$ cat src/rtl/conv_result_drain.sv
// conv_result_drain: captures the convolution processor's result writes into a
// local buffer and, on done, streams them out lowest address first over a
// valid/ready interface with a last-beat marker.
// Optional feature: define CONV_DRAIN_LENCHK_EN to compare the captured result
// count against sizeX_i+sizeY_i-1 and flag a mismatch on len_err_o.
module conv_result_drain #(
  parameter int DATA_WIDTH = 16,
  parameter int ADDR_WIDTH = 6
) (
  input  logic                  clk,
  input  logic                  rstn,
  input  logic                  writeZ_i,
  input  logic [ADDR_WIDTH-1:0] memZaddr_i,
  input  logic [DATA_WIDTH-1:0] dataZ_i,
  input  logic                  done_i,
  input  logic [4:0]            sizeX_i,
  input  logic [4:0]            sizeY_i,
  output logic [DATA_WIDTH-1:0] m_data_o,
  output logic                  m_valid_o,
  input  logic                  m_ready_i,
  output logic                  m_last_o,
  output logic                  busy_o,
  output logic                  drain_done_o,
  output logic                  ovf_err_o,
  output logic                  len_err_o
);

  localparam int DEPTH = 2 ** ADDR_WIDTH;
  localparam int LW    = ADDR_WIDTH + 1;  // holds 0..DEPTH

  typedef enum logic {CAPTURE = 1'b0, DRAIN = 1'b1} state_e;

  state_e                state_q;
  logic [DATA_WIDTH-1:0] res_buf [DEPTH];
  logic [ADDR_WIDTH-1:0] hwm_q, hwm_d;
  logic                  hwm_valid_q, hwm_valid_d;
  logic [LW-1:0]         len_q, len_d;
  logic [LW-1:0]         rd_ptr_q;
  logic [DATA_WIDTH-1:0] m_data_q;
  logic                  m_valid_q, m_last_q;
  logic                  drain_done_q, ovf_err_q, len_err_q;
  logic                  len_mismatch;
  logic                  load, hs_last;

  // High-water mark and run length as they would be after this cycle's write,
  // so a write coincident with done_i is counted.
  always_comb begin
    hwm_d       = hwm_q;
    hwm_valid_d = hwm_valid_q;
    if (writeZ_i) begin
      hwm_valid_d = 1'b1;
      if (!hwm_valid_q || (memZaddr_i > hwm_q)) hwm_d = memZaddr_i;
    end
    len_d = hwm_valid_d ? ({1'b0, hwm_d} + LW'(1)) : '0;
  end

`ifdef CONV_DRAIN_LENCHK_EN
  logic [5:0] exp_len;
  assign exp_len      = 6'({1'b0, sizeX_i} + {1'b0, sizeY_i}) - 6'd1;
  assign len_mismatch = (len_d != LW'(exp_len));
`else
  logic unused_sizes;
  assign unused_sizes = ^{sizeX_i, sizeY_i};
  assign len_mismatch = 1'b0;
`endif

  // Output register reloads whenever it is empty or being consumed.
  assign load    = (!m_valid_q || m_ready_i) && (rd_ptr_q < len_q);
  assign hs_last = m_valid_q && m_ready_i && m_last_q;

  // Result buffer: written only while capturing.
  // NOTE: the buffer has no reset; its contents are only ever read below the
  // high-water mark of a run, so clearing it would buy nothing.
  always_ff @(posedge clk) begin
    if (rstn && (state_q == CAPTURE) && writeZ_i) res_buf[memZaddr_i] <= dataZ_i;
  end

  // Control FSM with registered stream outputs and status flags.
  // NOTE: all state here uses non-blocking assignments so every register
  // samples the pre-edge values of its neighbours.
  always_ff @(posedge clk) begin
    if (!rstn) begin
      state_q      <= CAPTURE;
      hwm_q        <= '0;
      hwm_valid_q  <= 1'b0;
      len_q        <= '0;
      rd_ptr_q     <= '0;
      m_data_q     <= '0;
      m_valid_q    <= 1'b0;
      m_last_q     <= 1'b0;
      drain_done_q <= 1'b0;
      ovf_err_q    <= 1'b0;
      len_err_q    <= 1'b0;
    end else begin
      drain_done_q <= 1'b0;
      case (state_q)
        CAPTURE: begin
          hwm_q       <= hwm_d;
          hwm_valid_q <= hwm_valid_d;
          if (done_i) begin
            hwm_q       <= '0;
            hwm_valid_q <= 1'b0;
            len_q       <= len_d;
            rd_ptr_q    <= '0;
            if (len_mismatch) len_err_q <= 1'b1;
            if (len_d == '0) drain_done_q <= 1'b1;
            else             state_q      <= DRAIN;
          end
        end
        DRAIN: begin
          if (writeZ_i || done_i) ovf_err_q <= 1'b1;
          if (hs_last) begin
            m_valid_q    <= 1'b0;
            m_last_q     <= 1'b0;
            state_q      <= CAPTURE;
            drain_done_q <= 1'b1;
          end else if (load) begin
            m_data_q  <= res_buf[rd_ptr_q[ADDR_WIDTH-1:0]];
            m_valid_q <= 1'b1;
            m_last_q  <= (rd_ptr_q == (len_q - LW'(1)));
            rd_ptr_q  <= rd_ptr_q + LW'(1);
          end else if (m_valid_q && m_ready_i) begin
            m_valid_q <= 1'b0;
            m_last_q  <= 1'b0;
          end
        end
        default: state_q <= CAPTURE;
      endcase
    end
  end

  assign m_data_o     = m_data_q;
  assign m_valid_o    = m_valid_q;
  assign m_last_o     = m_last_q;
  assign busy_o       = (state_q == DRAIN);
  assign drain_done_o = drain_done_q;
  assign ovf_err_o    = ovf_err_q;
  assign len_err_o    = len_err_q;

endmodule

$ cat config.mk
export PLATFORM = ihp-sg13g2
export DESIGN_NAME = conv_result_drain
export DESIGN_NICKNAME = d
export VERILOG_FILES = /design/src/rtl/conv_result_drain.sv
export SDC_FILE = /design/constraint.sdc
export NUM_CORES = 1
export LEC_CHECK = 0
export BUFFER_PORTS_ARGS = -buffer_cell sg13g2_buf_2
export CAP_MARGIN = 20
export CORE_AREA = 25 25 541 544
export CTS_CLUSTER_SIZE = 8
export DETAILED_ROUTE_END_ITERATION = 10
export DIE_AREA = 0 0 566 569
export GPL_TIMING_DRIVEN = 1
export PLACE_DENSITY = 0.6
export SETUP_SLACK_MARGIN = 0.3
export SYNTH_ARGS = -nofsm -noshare
export SYNTH_HDL_FRONTEND = slang
export SYNTH_SLANG_ARGS = --single-unit
export TNS_END_PERCENT = 30
$ cat constraint.sdc
create_clock -name clk -period 2.4 [get_ports clk]
set_input_delay 0.36 -clock clk [delete_from_list [all_inputs] [get_ports clk]]
set_output_delay 0.36 -clock clk [all_outputs]
set_load 0.02 [all_outputs]
# Word level (Yosys, flattened, before mapping)
# Memory sizes are Yosys's and may differ from the RTL's. A register that Yosys moved wholly into a read port is not among the register bits.
# Cells that the tools add are included.
# totals
regBits,26
ram_bits,1024
inputBits,37
memories,1
# memory_table
memory,words,word_bits,read_ports,rd_clocked_by_memory_dff,wr,line,rtl
res_buf,64,16,1,1,1,34,logic [DATA_WIDTH-1:0] res_buf [DEPTH];
# op_classes
add_sub_neg,3
n_lt_le_gt_ge,2
eq_ne,4
n_mux,25
bitwise_logic,2
n_reduce_logical,18
# ops
cell,count
$mux 7,4
$mux 6,3
$mux 1,15
$pmux 7 s2,1
$add 6x1->7 const B,1
$add 7x1->7 const B,1
$eq 7x7->1,1
$logic_not 7->1,1
$lt 7x7->1,1
$sub 7x1->7 const B,1
$gt 6x6->1,1
$reduce_and 2->1,3
$reduce_and 3->1,2
$logic_and 1x1->1,5
$ne 2x2->1 const B,2
$pmux 1 s2,2
$logic_not 1->1,3
$logic_or 1x1->1,3
$reduce_bool 3->1,1
$ne 2x1->1 const B,1
$not 1->1,2

# Depth between registers and ports, before layout
# Gate-level depths: netlist of the first run.
# logic_depth
ltp_word,10
ltp_mapped,11

# Worst setup path before layout of the first run
# No wires, ideal clock.
# synth_timing
path_kind,input to register
from,input port writeZ_i
to,memory res_buf[57][10]
setup_time_ns,0.122
arrival_ns,1.331
slack_ns,0.947
stages,10
path_buffers,5
cell_sequence,buf_8 > nor2b_2 > and3_1 > buf_2 > nand2_1 > buf_4 > nor2_1 > buf_4 > buf_4 > mux2_1
# synth_via
elab_chain_len,3
# synth_lines
element,line,rtl
from (decl),12,"input logic writeZ_i,"
$logic_and 1x1->1,75,if (rstn && (state_q == CAPTURE) && writeZ_i) res_buf[memZaddr_i] <= dataZ_i;
$mux 1,75,
$mux 1 (implied by the code),75,
to (decl),34,
# Every way passes these cells.

# Final worst setup path of the first run
# layout_timing
from,register state_q (netlist: busy_o)
to,memory res_buf[52][11]
# layout_via
elab_chain_len,5
# layout_lines
element,line,rtl
from (decl),33,state_e state_q;
from (signal assigned),83,state_q <= CAPTURE;
from (signal assigned),107,else state_q <= DRAIN;
from (signal assigned),115,state_q <= CAPTURE;
$not 1->1 (no line),--,
$logic_and 1x1->1 (2 in series),75,
$mux 1,75,
$mux 1 (implied by the code),75,
# Every way passes these cells.

==> results.txt, run 1 <==
Outcome: complete, but fails checks
Failing checks: max-fanout violations
CTS hold repair buffers: 0
Clock-pin slew of the registers on the worst-case setup and hold paths: 20 ps
Post-layout util: 41.12%
Clock Power Share: 37.6%
Comb pwr share: 5.1%
Drt wl/cell: 40.18 um
Final Critical Period: 2036 ps
Die W: 566 um
Die area: 0.3221 mm^2
Fill count: 15190
Clock skew: 14.35 ps
Seq/Total Area, Yosys: 56.43%
Pre-CTS WS: -117.7 ps
#FFs+latches synth: 1066
CP Launch Type: register
Largest net degree at the start of global routing: 17
Most common cell after layout, fill and taps aside: mux2_1
DRC: 0
Post-Route WL: 193000 um
Final worst slack: 363.8 ps
Antenna Nets Post-Route: 0
CTS root buf: buf_16
Crit. End Element: register
Post-CTS Repair Setup Buffers: 0
Via-to-Cell Ratio: 6.126
Total CTS buffers: 183
Die height: 569 um
CP Class: register to register
Ports: 59
Share of post-route cells with drive strength above 1: 9.144%
Largest family of logic cells by synthesized area: multiplexers
Internal Pwr Total: 38610 uW
Net Sw Frac: 15.74%
Worst reg-to-reg setup slack: 360 ps
Row count: 136
HP Class: primary input to register
IO Port Bufs: 47
Final Hold Viols: 0
Post-route cell area: 0.1090 mm^2
Critical Path AT: 2330 ps
DR iter-0 viols: 1346
Placed wire-length estimate: 145600 um
Slew Viols, Final: 0
Hold Slack: 187.8 ps
Post-Place Cell Area: 0.1003 mm^2
Synth Instances: 3352
Routed length on Metal2: 97810 um
Drt pass-1 iters: 5
Antenna violations before repair: 2
P_leak: 10.48 uW
RePlAce Congestion: 0.4708
# Taps: 0
CTS tree: done
CTS Buffer Depth: 4
Part of the power in registers: 57.3%
CTS HTree Levels: 5
VDD IR-drop max: 14600 uV
Netlist cell types: 39
Tot GR Track Use: 7.621%
Worst-margin pin slew: 463.4 ps
WL Metal3: 92250 um
Total chip power: 45840 uW
Achievable frequency: 491.1 MHz
Final nets: 4833
Final setup viols: 0
PwrDens: 420.6 mW/mm^2
DR WL Metal4: 2675 um
Clock Latency Late Sink: 420 ps
Clk sink count: 1066
Post-Syn Area: 0.09255 mm^2
Worst Path Max Fanout: 8
XOR/XNOR share of the synthesized area: 0.2039%
Synth warn: 1
Worst path buffer plus inverter count: 1
Most frequent cells in the layout: 1074 x mux2_1, 1066 x tiehi, 1065 x dfrbpq_1, 366 x buf_1, 289 x mux4_1
Period utilization: 84.84%
Compound-Gate Fraction of Synth Area: 1.779%
Avg Inst Size Synth: 27.61 um^2
Starting Density: 34.92%
CP max-delay cell: nand2_2
Simple-Gate Fraction of Synth Area: 2.966%
Core Box Area: 0.2650 mm^2
Routed vias: 29430
Remaining Overflow, GRT: 0
Mux share of post-synthesis cell area: 32.95%
Max-fanout violation count: 2
Sw Pwr: 7215 uW
First-pass GRT wire length: 276100 um
Kind of cell adding the most delay to the critical path: simple AND/OR/NAND/NOR gates
Crit path cell chain: nor2b_2 > nand2_1 > nor2_2 > nand2_2 > nor2_1 > buf_2 > mux2_1
Max_cap viols: 0
Area Growth Syn to Fin: 17.76%
Required time worst endpoint: 2690 ps
Max stage delay on crit path: 430 ps
Vias in the first global route: 32350
Setup repair after global routing missed its margin: true
Post-synth top flop: dfrbpq_1
Relative slew margins: 81.52%
## what timing repair did
action	in CTS	in global routing
gates cloned	0	0
pin swaps	0	2
endpoints found under the setup margin	83	29
gates resized for setup	1	8
## kinds of logic after synthesis
logic type,Yosys count
simple gates,323
buf+inv,420
compound gates,165
mux,1363
other cells,2
xor+xnor,13
flops,1066
## worst reg2reg max path, stage delays in order, from the launching register on
cell	delay (ps)
dfrbpq_1	240
nor2b_2	90
nand2_1	80
nor2_2	240
nand2_2	430
nor2_1	370
buf_2	270
mux2_1	200
## per-stage QoR
stage                     setup TNS [ps]  cells
after floorplan                        0   4417
after global placement             -2234   4611
after detailed placement           -1806   4611
after CTS                              0   4801
after global routing                   0   4802
final                                  0   4804
## power by group through the flow
stage	Combinational, uW	Clock (uW)	Sequential, uW
2_1_floorplan	1820	0	26300
3_3_place_gp	2290	0	26400
3_5_place_dp	2310	0	26500
4_1_cts	2330	17300	26300
5_1_grt	2550	18000	26400
6_report	2340	17200	26300
## area by class of cell
class | count | area, um^2 | share of cell area (%)
Antenna cell | 3 | 16.33 | 0.01498
Tie cell | 1067 | 7744 | 7.105
Multi-Input combinational cell | 1864 | 35090 | 32.20
Timing Repair Buffer | 593 | 5175 | 4.748
Sequential cell | 1066 | 52220 | 47.92
Clock buffer | 190 | 8618 | 7.908
Inverter | 21 | 119.8 | 0.1099
## registers in the layout, summed over array words and instances, names as in the netlist
signal / count
res_buf: 1024
m_data_o: 16
len_q: 7
rd_ptr_q: 7
hwm_q: 6
busy_o: 1
drain_done_o: 1
hwm_valid_q: 1
m_last_o: 1
m_valid_o: 1
ovf_err_o: 1
## layer usage
metal	vias up	track usage, %	part of all wire [%]
Metal2	13960	17.30	51
Metal1	15210	-	-
Metal4	9	0.1293	1.4
Metal5	-	0.02927	0.14
Metal3	247	13.33	48
## worst paths after layout
path / start / end / depth (start not counted)
setup / recovery: busy_o$_SDFF_PN0_ / res_buf[52][11]$_DFFE_PP_ / 7
hold reg to reg: ovf_err_o$_SDFFE_PN0P_ / ovf_err_o$_SDFFE_PN0P_ / 2
setup reg to reg: busy_o$_SDFF_PN0_ / res_buf[52][11]$_DFFE_PP_ / 7
hold / removal: memZaddr_i[3] / hwm_q[3]$_SDFFE_PN0N_ / 3
## cell usage after synthesis (44+ instances only)
library cell,instances,area [um^2]
mux2_1,1074,19490
dfrbpq_1,1066,52220
mux4_1,289,11010
buf_1,147,1067
buf_4,141,2047
nor2_1,82,595.1
nand2_1,73,529.8
o21ai_1,71,644.1
buf_8,66,1557
a21oi_1,54,489.9
nand3_1,48,435.5
buf_2,44,399.2
Power figures use the tool's default switching activity.
==> run 2: changes to the inputs <==
--- a/config.mk
+++ b/config.mk
@@ -12,7 +12,7 @@
 export DETAILED_ROUTE_END_ITERATION = 10
 export DIE_AREA = 0 0 566 569
 export GPL_TIMING_DRIVEN = 1
-export PLACE_DENSITY = 0.6
+export PLACE_DENSITY = 0.62
 export SETUP_SLACK_MARGIN = 0.3
 export SYNTH_ARGS = -nofsm -noshare
 export SYNTH_HDL_FRONTEND = slang
==> constraint.sdc (replaced) <==
create_clock -name clk -period 1.8 [get_ports clk]
set_input_delay 0.27 -clock clk [delete_from_list [all_inputs] [get_ports clk]]
set_output_delay 0.27 -clock clk [all_outputs]
set_load 0.02 [all_outputs]
==> run 2 against run 1 <==
Global-route usage about the same. Critical path type unchanged. Critical endpoint is now m_data_o[5]$_SDFFE_PN0P_. Sequential share of layout area fell by 2.2 points. Clock skew rose by 8.1 ps. Total power increased by 34%. Largest power group unchanged. Non-clock buffer count is 147 higher. Largest cell class unchanged. Fmax increased by 22%. Setup slack worse by 240 ps. The run still ends with max-fanout violations unresolved. Via count increased by 2.1%.
==> results.txt, run 2 (synthesized netlist as in run 1, its figures left out) <==
Outcome: complete, but fails checks
Failing checks: max-fanout violations
Die W: 566 um
Worst-margin pin slew: 417.5 ps
Most common cell after layout, fill and taps aside: tiehi
Worst R2R Start: rd_ptr_q[0]$_SDFFE_PN0P_
Starting Density: 34.92%
Most frequent cells in the layout: 1066 x tiehi, 1064 x mux2_1, 1062 x dfrbpq_1, 289 x mux4_1, 285 x buf_1
PwrDens: 536.6 mW/mm^2
WL Metal3: 90240 um
Clock-pin slew of the registers on the worst-case setup and hold paths: 30 ps
Area Growth Syn to Fin: 23.55%
CTS HTree Levels: 5
Via-to-Cell Ratio: 6.073
Clock Latency Late Sink: 430 ps
Tot GR Track Use: 7.639%
P_leak: 10.33 uW
CP max-delay cell: dfrbpq_2
CP Class: register to register
Required time worst endpoint: 2090 ps
Clk sink count: 1066
Ports: 59
IO Port Bufs: 47
Routed length on Metal2: 100900 um
Die height: 569 um
Worst hold stages: 2
Critical Path AT: 1960 ps
Post-Route WL: 194200 um
Non-filler instance count after layout: 4949
Relative slew margins: 83.35%
# Taps: 0
CP Launch Type: register
Clock skew: 22.42 ps
CTS Buffer Depth: 4
Worst Reg-to-Reg Cells: 10
Largest net degree at the start of global routing: 17
First-pass GRT wire length: 277100 um
RePlAce Congestion: 0.4763
Drt pass-1 iters: 5
VDD IR-drop max: 18240 uV
Largest reg by FF count: res_buf
Share of post-route cells with drive strength above 1: 14.65%
CTS tree: done
DR iter-0 viols: 1445
Hold EP: res_buf[55][13]$_DFFE_PP_
Max stage delay on crit path: 250 ps
Max_cap viols: 0
Placed wire-length estimate: 145400 um
Hold Slack: 96.41 ps
HP Class: primary input to register
Final setup viols: 0
R2R Path End: m_data_o[5]$_SDFFE_PN0P_
Remaining Overflow, GRT: 0
Worst reg-to-reg setup slack: 130 ps
Antenna violations before repair: 6
CTS root buf: buf_16
Crit path cell chain: buf_16 > buf_8 > buf_8 > buf_2 > mux4_1 > mux4_1 > or2_1 > a22oi_1 > or3_1 > a21oi_2
Worst Path Max Fanout: 8
Antenna Nets Post-Route: 0
Core Box Area: 0.2650 mm^2
Setup repair after global routing missed its margin: true
Max reg flops: 1024
Final Hold Viols: 0
Die area: 0.3221 mm^2
DRC: 0
Final Critical Period: 1672 ps
Max-fanout violation count: 2
Drt wl/cell: 39.25 um
DR WL Metal4: 2995 um
Placed cells: 4708
Worst hold start: dataZ_i[13]
Final nets: 4980
Achievable frequency: 598.2 MHz
Crit. End Element: register
Vias in the first global route: 32690
Row count: 136
Total CTS buffers: 183
Routed vias: 30060
Slew Viols, Final: 0
Period utilization: 92.88%
[run 2: cell types whose count changed in the layout (fill, tap and decap cells not counted), moves of 12 or more]
| cell | before | now |
|---|---|---|
| buf_4 | 35 | 81 |
| buf_8 | 16 | 161 |
| nand2_1 | 72 | 60 |
| buf_16 | 191 | 227 |
| nand2_2 | 6 | 18 |
| buf_1 | 366 | 285 |
[run 2: power breakdown]
| part | switching (uW) | internal (uW) |
|---|---|---|
| clock network | 7540 | 15400 |
| registers | 608 | 34400 |
| logic | 1490 | 1920 |
| total | 9640 | 51700 |
[run 2: metrics by stage]
stage                     setup slack [ps]  util (%)  area [um^2]  power [uW]  TNS [ps]
after floorplan                      362.4         -       100300       37470         0
after global placement              -12.45     39.14       103700       38410    -41.34
after detailed placement            -14.00     39.14       103700       38480    -77.12
after CTS                            101.1     42.82       113500       61380         0
after global routing                 81.80     43.14       114300       62770         0
final                                128.2     43.14       114300       61360         0
[run 2: layer usage]
layer	track usage, %	part of all wire, %	vias up
Metal1	-	-	15540
Metal2	17.86	52	14150
Metal3	13.05	46	354
Metal4	0.03804	1.5	9
Metal5	0	0.035	-
[run 2: critical path: cells and delay by family, from the launching register on]
family / cells / cell delay, ps
flip-flops: 1 / 250
buffers and inverters: 4 / 440
multiplexers: 2 / 480
AO/OA/AOI/OAI: 2 / 140
AND/OR/NAND/NOR: 2 / 240
[run 2: area by class of cell]
class                      count  area [um^2]
multi-input combinational   1864        35300
fill                       14760       150700
tie                         1067         7744
inverter                      21        121.6
clock buffer                 190         8618
sequential                  1066        52230
antenna                        1        5.443
timing repair buffer         740        10320
[run 2: how the worst max path moves through the flow]
stage	startpoint	endpoint	slack, ps	cells past startpoint
after floorplan	rd_ptr_q[0]$_SDFFE_PN0P_	m_data_o[8]$_SDFFE_PN0P_	360	8
after global placement	rd_ptr_q[0]$_SDFFE_PN0P_	m_data_o[13]$_SDFFE_PN0P_	-10	7
after detailed placement	writeZ_i	res_buf[6][15]$_DFFE_PP_	-10	9
after CTS	rd_ptr_q[0]$_SDFFE_PN0P_	m_data_o[10]$_SDFFE_PN0P_	100	10
after global routing	rd_ptr_q[0]$_SDFFE_PN0P_	m_data_o[6]$_SDFFE_PN0P_	80	12
final	rd_ptr_q[0]$_SDFFE_PN0P_	m_data_o[5]$_SDFFE_PN0P_	130	10
[run 2: what timing repair did]
item / CTS / global route
pin swaps: 33 / 43
hold endpoints to repair: 1 / 0
endpoints found under the setup margin: 335 / 360
setup buffers: 25 / 24
hold buffers: 1 / 0
gates resized for setup: 123 / 87
==> run 3: changes to the inputs <==
--- a/config.mk
+++ b/config.mk
@@ -12,7 +12,6 @@
 export DETAILED_ROUTE_END_ITERATION = 10
 export DIE_AREA = 0 0 566 569
 export GPL_TIMING_DRIVEN = 1
-export PLACE_DENSITY = 0.62
 export SETUP_SLACK_MARGIN = 0.3
 export SYNTH_ARGS = -nofsm -noshare
 export SYNTH_HDL_FRONTEND = slang
==> constraint.sdc (replaced) <==
create_clock -name clk -period 1.45 [get_ports clk]
set_input_delay 0.2175 -clock clk [delete_from_list [all_inputs] [get_ports clk]]
set_output_delay 0.2175 -clock clk [all_outputs]
set_load 0.02 [all_outputs]
==> run 3 against run 2 <==
The flow finishes with violations (max-fanout violations, negative setup slack). Critical path depth rose by 2. Fmax fell by 1.6%. Register-to-register slack got worse by 380 ps. Design area rose by 4.9%. Sequential power rose by 24%. Clock power rose by 24%. Count of clock-buffer cells in the layout did not move. Global-route usage rose by 0.084 points. Critical path type unchanged. Critical endpoint is now m_data_o[1]$_SDFFE_PN0P_.
==> results.txt, run 3 (synthesized netlist as in run 1, its figures left out) <==
CTS tree: done
Crit. End Element: register
Largest reg by FF count: res_buf
P_leak: 10.14 uW
PwrDens: 636.2 mW/mm^2
Routed vias: 30880
RePlAce Congestion: 0.4967
Worst Reg-to-Reg Cells: 12
Critical Path AT: 1980 ps
Period utilization: 117.2%
CP Class: register to register
Internal Pwr Total: 64280 uW
Worst path buffer plus inverter count: 5
Final nets: 5141
CP Launch Type: register
Setup repair after global routing missed its margin: true
Row count: 136
Worst-margin pin slew: 435.3 ps
CTS root buf: buf_16
CP max-delay cell: mux4_1
Post-Route WL: 196400 um
Routed length on Metal2: 100800 um
Relative slew margins: 82.64%
Die W: 566 um
Total CTS buffers: 183
Antenna Nets Post-Route: 0
Register area: 0.05223 mm^2
Part of the power in registers: 57.0%
Antenna violations before repair: 3
# Taps: 0
WL Metal3: 91720 um
First-pass GRT wire length: 282700 um
Max stage delay on crit path: 240 ps
Crit. Startpoint: rd_ptr_q[2]$_SDFFE_PN0P_
Max reg flops: 1024
Starting Density: 34.92%
Worst R2R Start: rd_ptr_q[2]$_SDFFE_PN0P_
Remaining Overflow, GRT: 0
Fin Setup TNS: -4131 ps
Placed wire-length estimate: 149000 um
Area of the multi-input gates: 0.03543 mm^2
Slew Viols, Final: 0
Worst path depth: 12
Clock Power Share: 37.3%
Clock skew: 15.19 ps
Clock-pin slew of the registers on the worst-case setup and hold paths: 30 ps
Kind of cell adding the most delay to the critical path: compound AO/OA/AOI/OAI gates
Area Growth Syn to Fin: 29.57%
Drt wl/cell: 38.43 um
Final setup viols: 25
Failing checks: max-fanout violations, negative setup slack
Core Box Area: 0.2650 mm^2
Drt pass-1 iters: 5
Largest net degree at the start of global routing: 17
Clock Latency Late Sink: 420 ps
Final worst slack: -248.7 ps
Clk sink count: 1066
Post-layout util: 45.25%
Most common cell after layout, fill and taps aside: mux2_1
Net Sw Frac: 15.73%
Most frequent cells in the layout: 1067 x mux2_1, 1066 x tiehi, 1062 x dfrbpq_1, 318 x buf_1, 316 x buf_16
Worst hold stages: 2
HP Class: primary input to register
Tot GR Track Use: 7.723%
VDD IR-drop max: 40280 uV
Vias in the first global route: 33830
Final Critical Period: 1699 ps
Die height: 569 um
Required time worst endpoint: 1730 ps
DRC: 0
Fill count: 14370
Die area: 0.3221 mm^2
DR iter-0 viols: 1489
IO Port Bufs: 47
CTS Buffer Depth: 4
Outcome: complete, but fails checks
Final Hold Viols: 0
Achievable frequency: 588.7 MHz
Ports: 59
Crit path cell chain: buf_16 > buf_2 > buf_8 > buf_2 > mux4_1 > nand2_2 > buf_4 > a21oi_2 > o21ai_1 > a221oi_1 > a221oi_1 > o21ai_1
Worst hold start: dataZ_i[3]
Worst reg-to-reg setup slack: -250 ps
Max_cap viols: 0
CTS HTree Levels: 5
Worst Path Max Fanout: 6
Via-to-Cell Ratio: 6.042
Comb pwr share: 5.7%
Share of post-route cells with drive strength above 1: 17.32%
Max-fanout violation count: 1
Sw Pwr: 12000 uW
DR WL Metal4: 3478 um
run 3: final cells by class:
class / count / share of cell area (%)
diodes: 1 / 0.004539
clock buffers: 190 / 7.187
inverters: 21 / 0.1256
multi-input cells: 1864 / 29.55
flip-flops and latches: 1066 / 43.55
tie cells: 1067 / 6.458
repair buffers: 901 / 13.12
run 3: final timing paths:
path	end
worst min-delay path	res_buf[53][3]$_DFFE_PP_
worst max register to register	m_data_o[1]$_SDFFE_PN0P_
worst max-delay path	m_data_o[1]$_SDFFE_PN0P_
worst min register to register	ovf_err_o$_SDFFE_PN0P_
run 3: power groups by stage:
stage | registers, uW | clock network [uW] | logic (uW)
6_report | 43500 | 28400 | 4350
5_1_grt | 43600 | 29600 | 4700
4_1_cts | 43500 | 28500 | 4250
3_5_place_dp | 43800 | 0 | 4070
3_3_place_gp | 43800 | 0 | 4020
2_1_floorplan | 43500 | 0 | 3090
run 3: stage by stage:
stage | std cells | instance area (um^2) | power, uW | hold slack (ps) | setup slack [ps]
6_report | 5110 | 119900 | 76290 | 122.2 | -248.7
3_3_place_gp | 4834 | 107000 | 47790 | 281.5 | -425.0
4_1_cts | 5086 | 118600 | 76300 | 32.68 | -263.4
3_5_place_dp | 4835 | 107000 | 47890 | 295.9 | -562.8
2_1_floorplan | 4417 | 102000 | 46590 | 295.1 | 118.7
5_1_grt | 5109 | 119900 | 78000 | 40.34 | -318.0
run 3: layer usage:
metal | part of all wire [%] | GRT usage (%) | vias up
Metal3 | 47 | 13.27 | 477
Metal4 | 1.8 | 0.08115 | 8
Metal1 | - | - | 15910
Metal2 | 51 | 17.85 | 14480
Metal5 | 0.19 | 0.05435 | -
run 3: repair_timing:
action / CTS / global route
hold buffers: 8 / 0
setup buffers: 53 / 23
cloned: 0 / 0
gates resized for setup: 229 / 102
setup endpoints to repair: 1070 / 1077
pin swaps: 58 / 61
endpoints found under the hold margin: 13 / 0
run 3: worst reg2reg max path, stage delays in order (launching register included):
cell and delay, ps:
dfrbpq_2 210, buf_16 100, buf_2 90, buf_8 70, buf_2 80, mux4_1 240
nand2_2 70, buf_4 80, a21oi_2 110, o21ai_1 130, a221oi_1 190, a221oi_1 100
o21ai_1 110
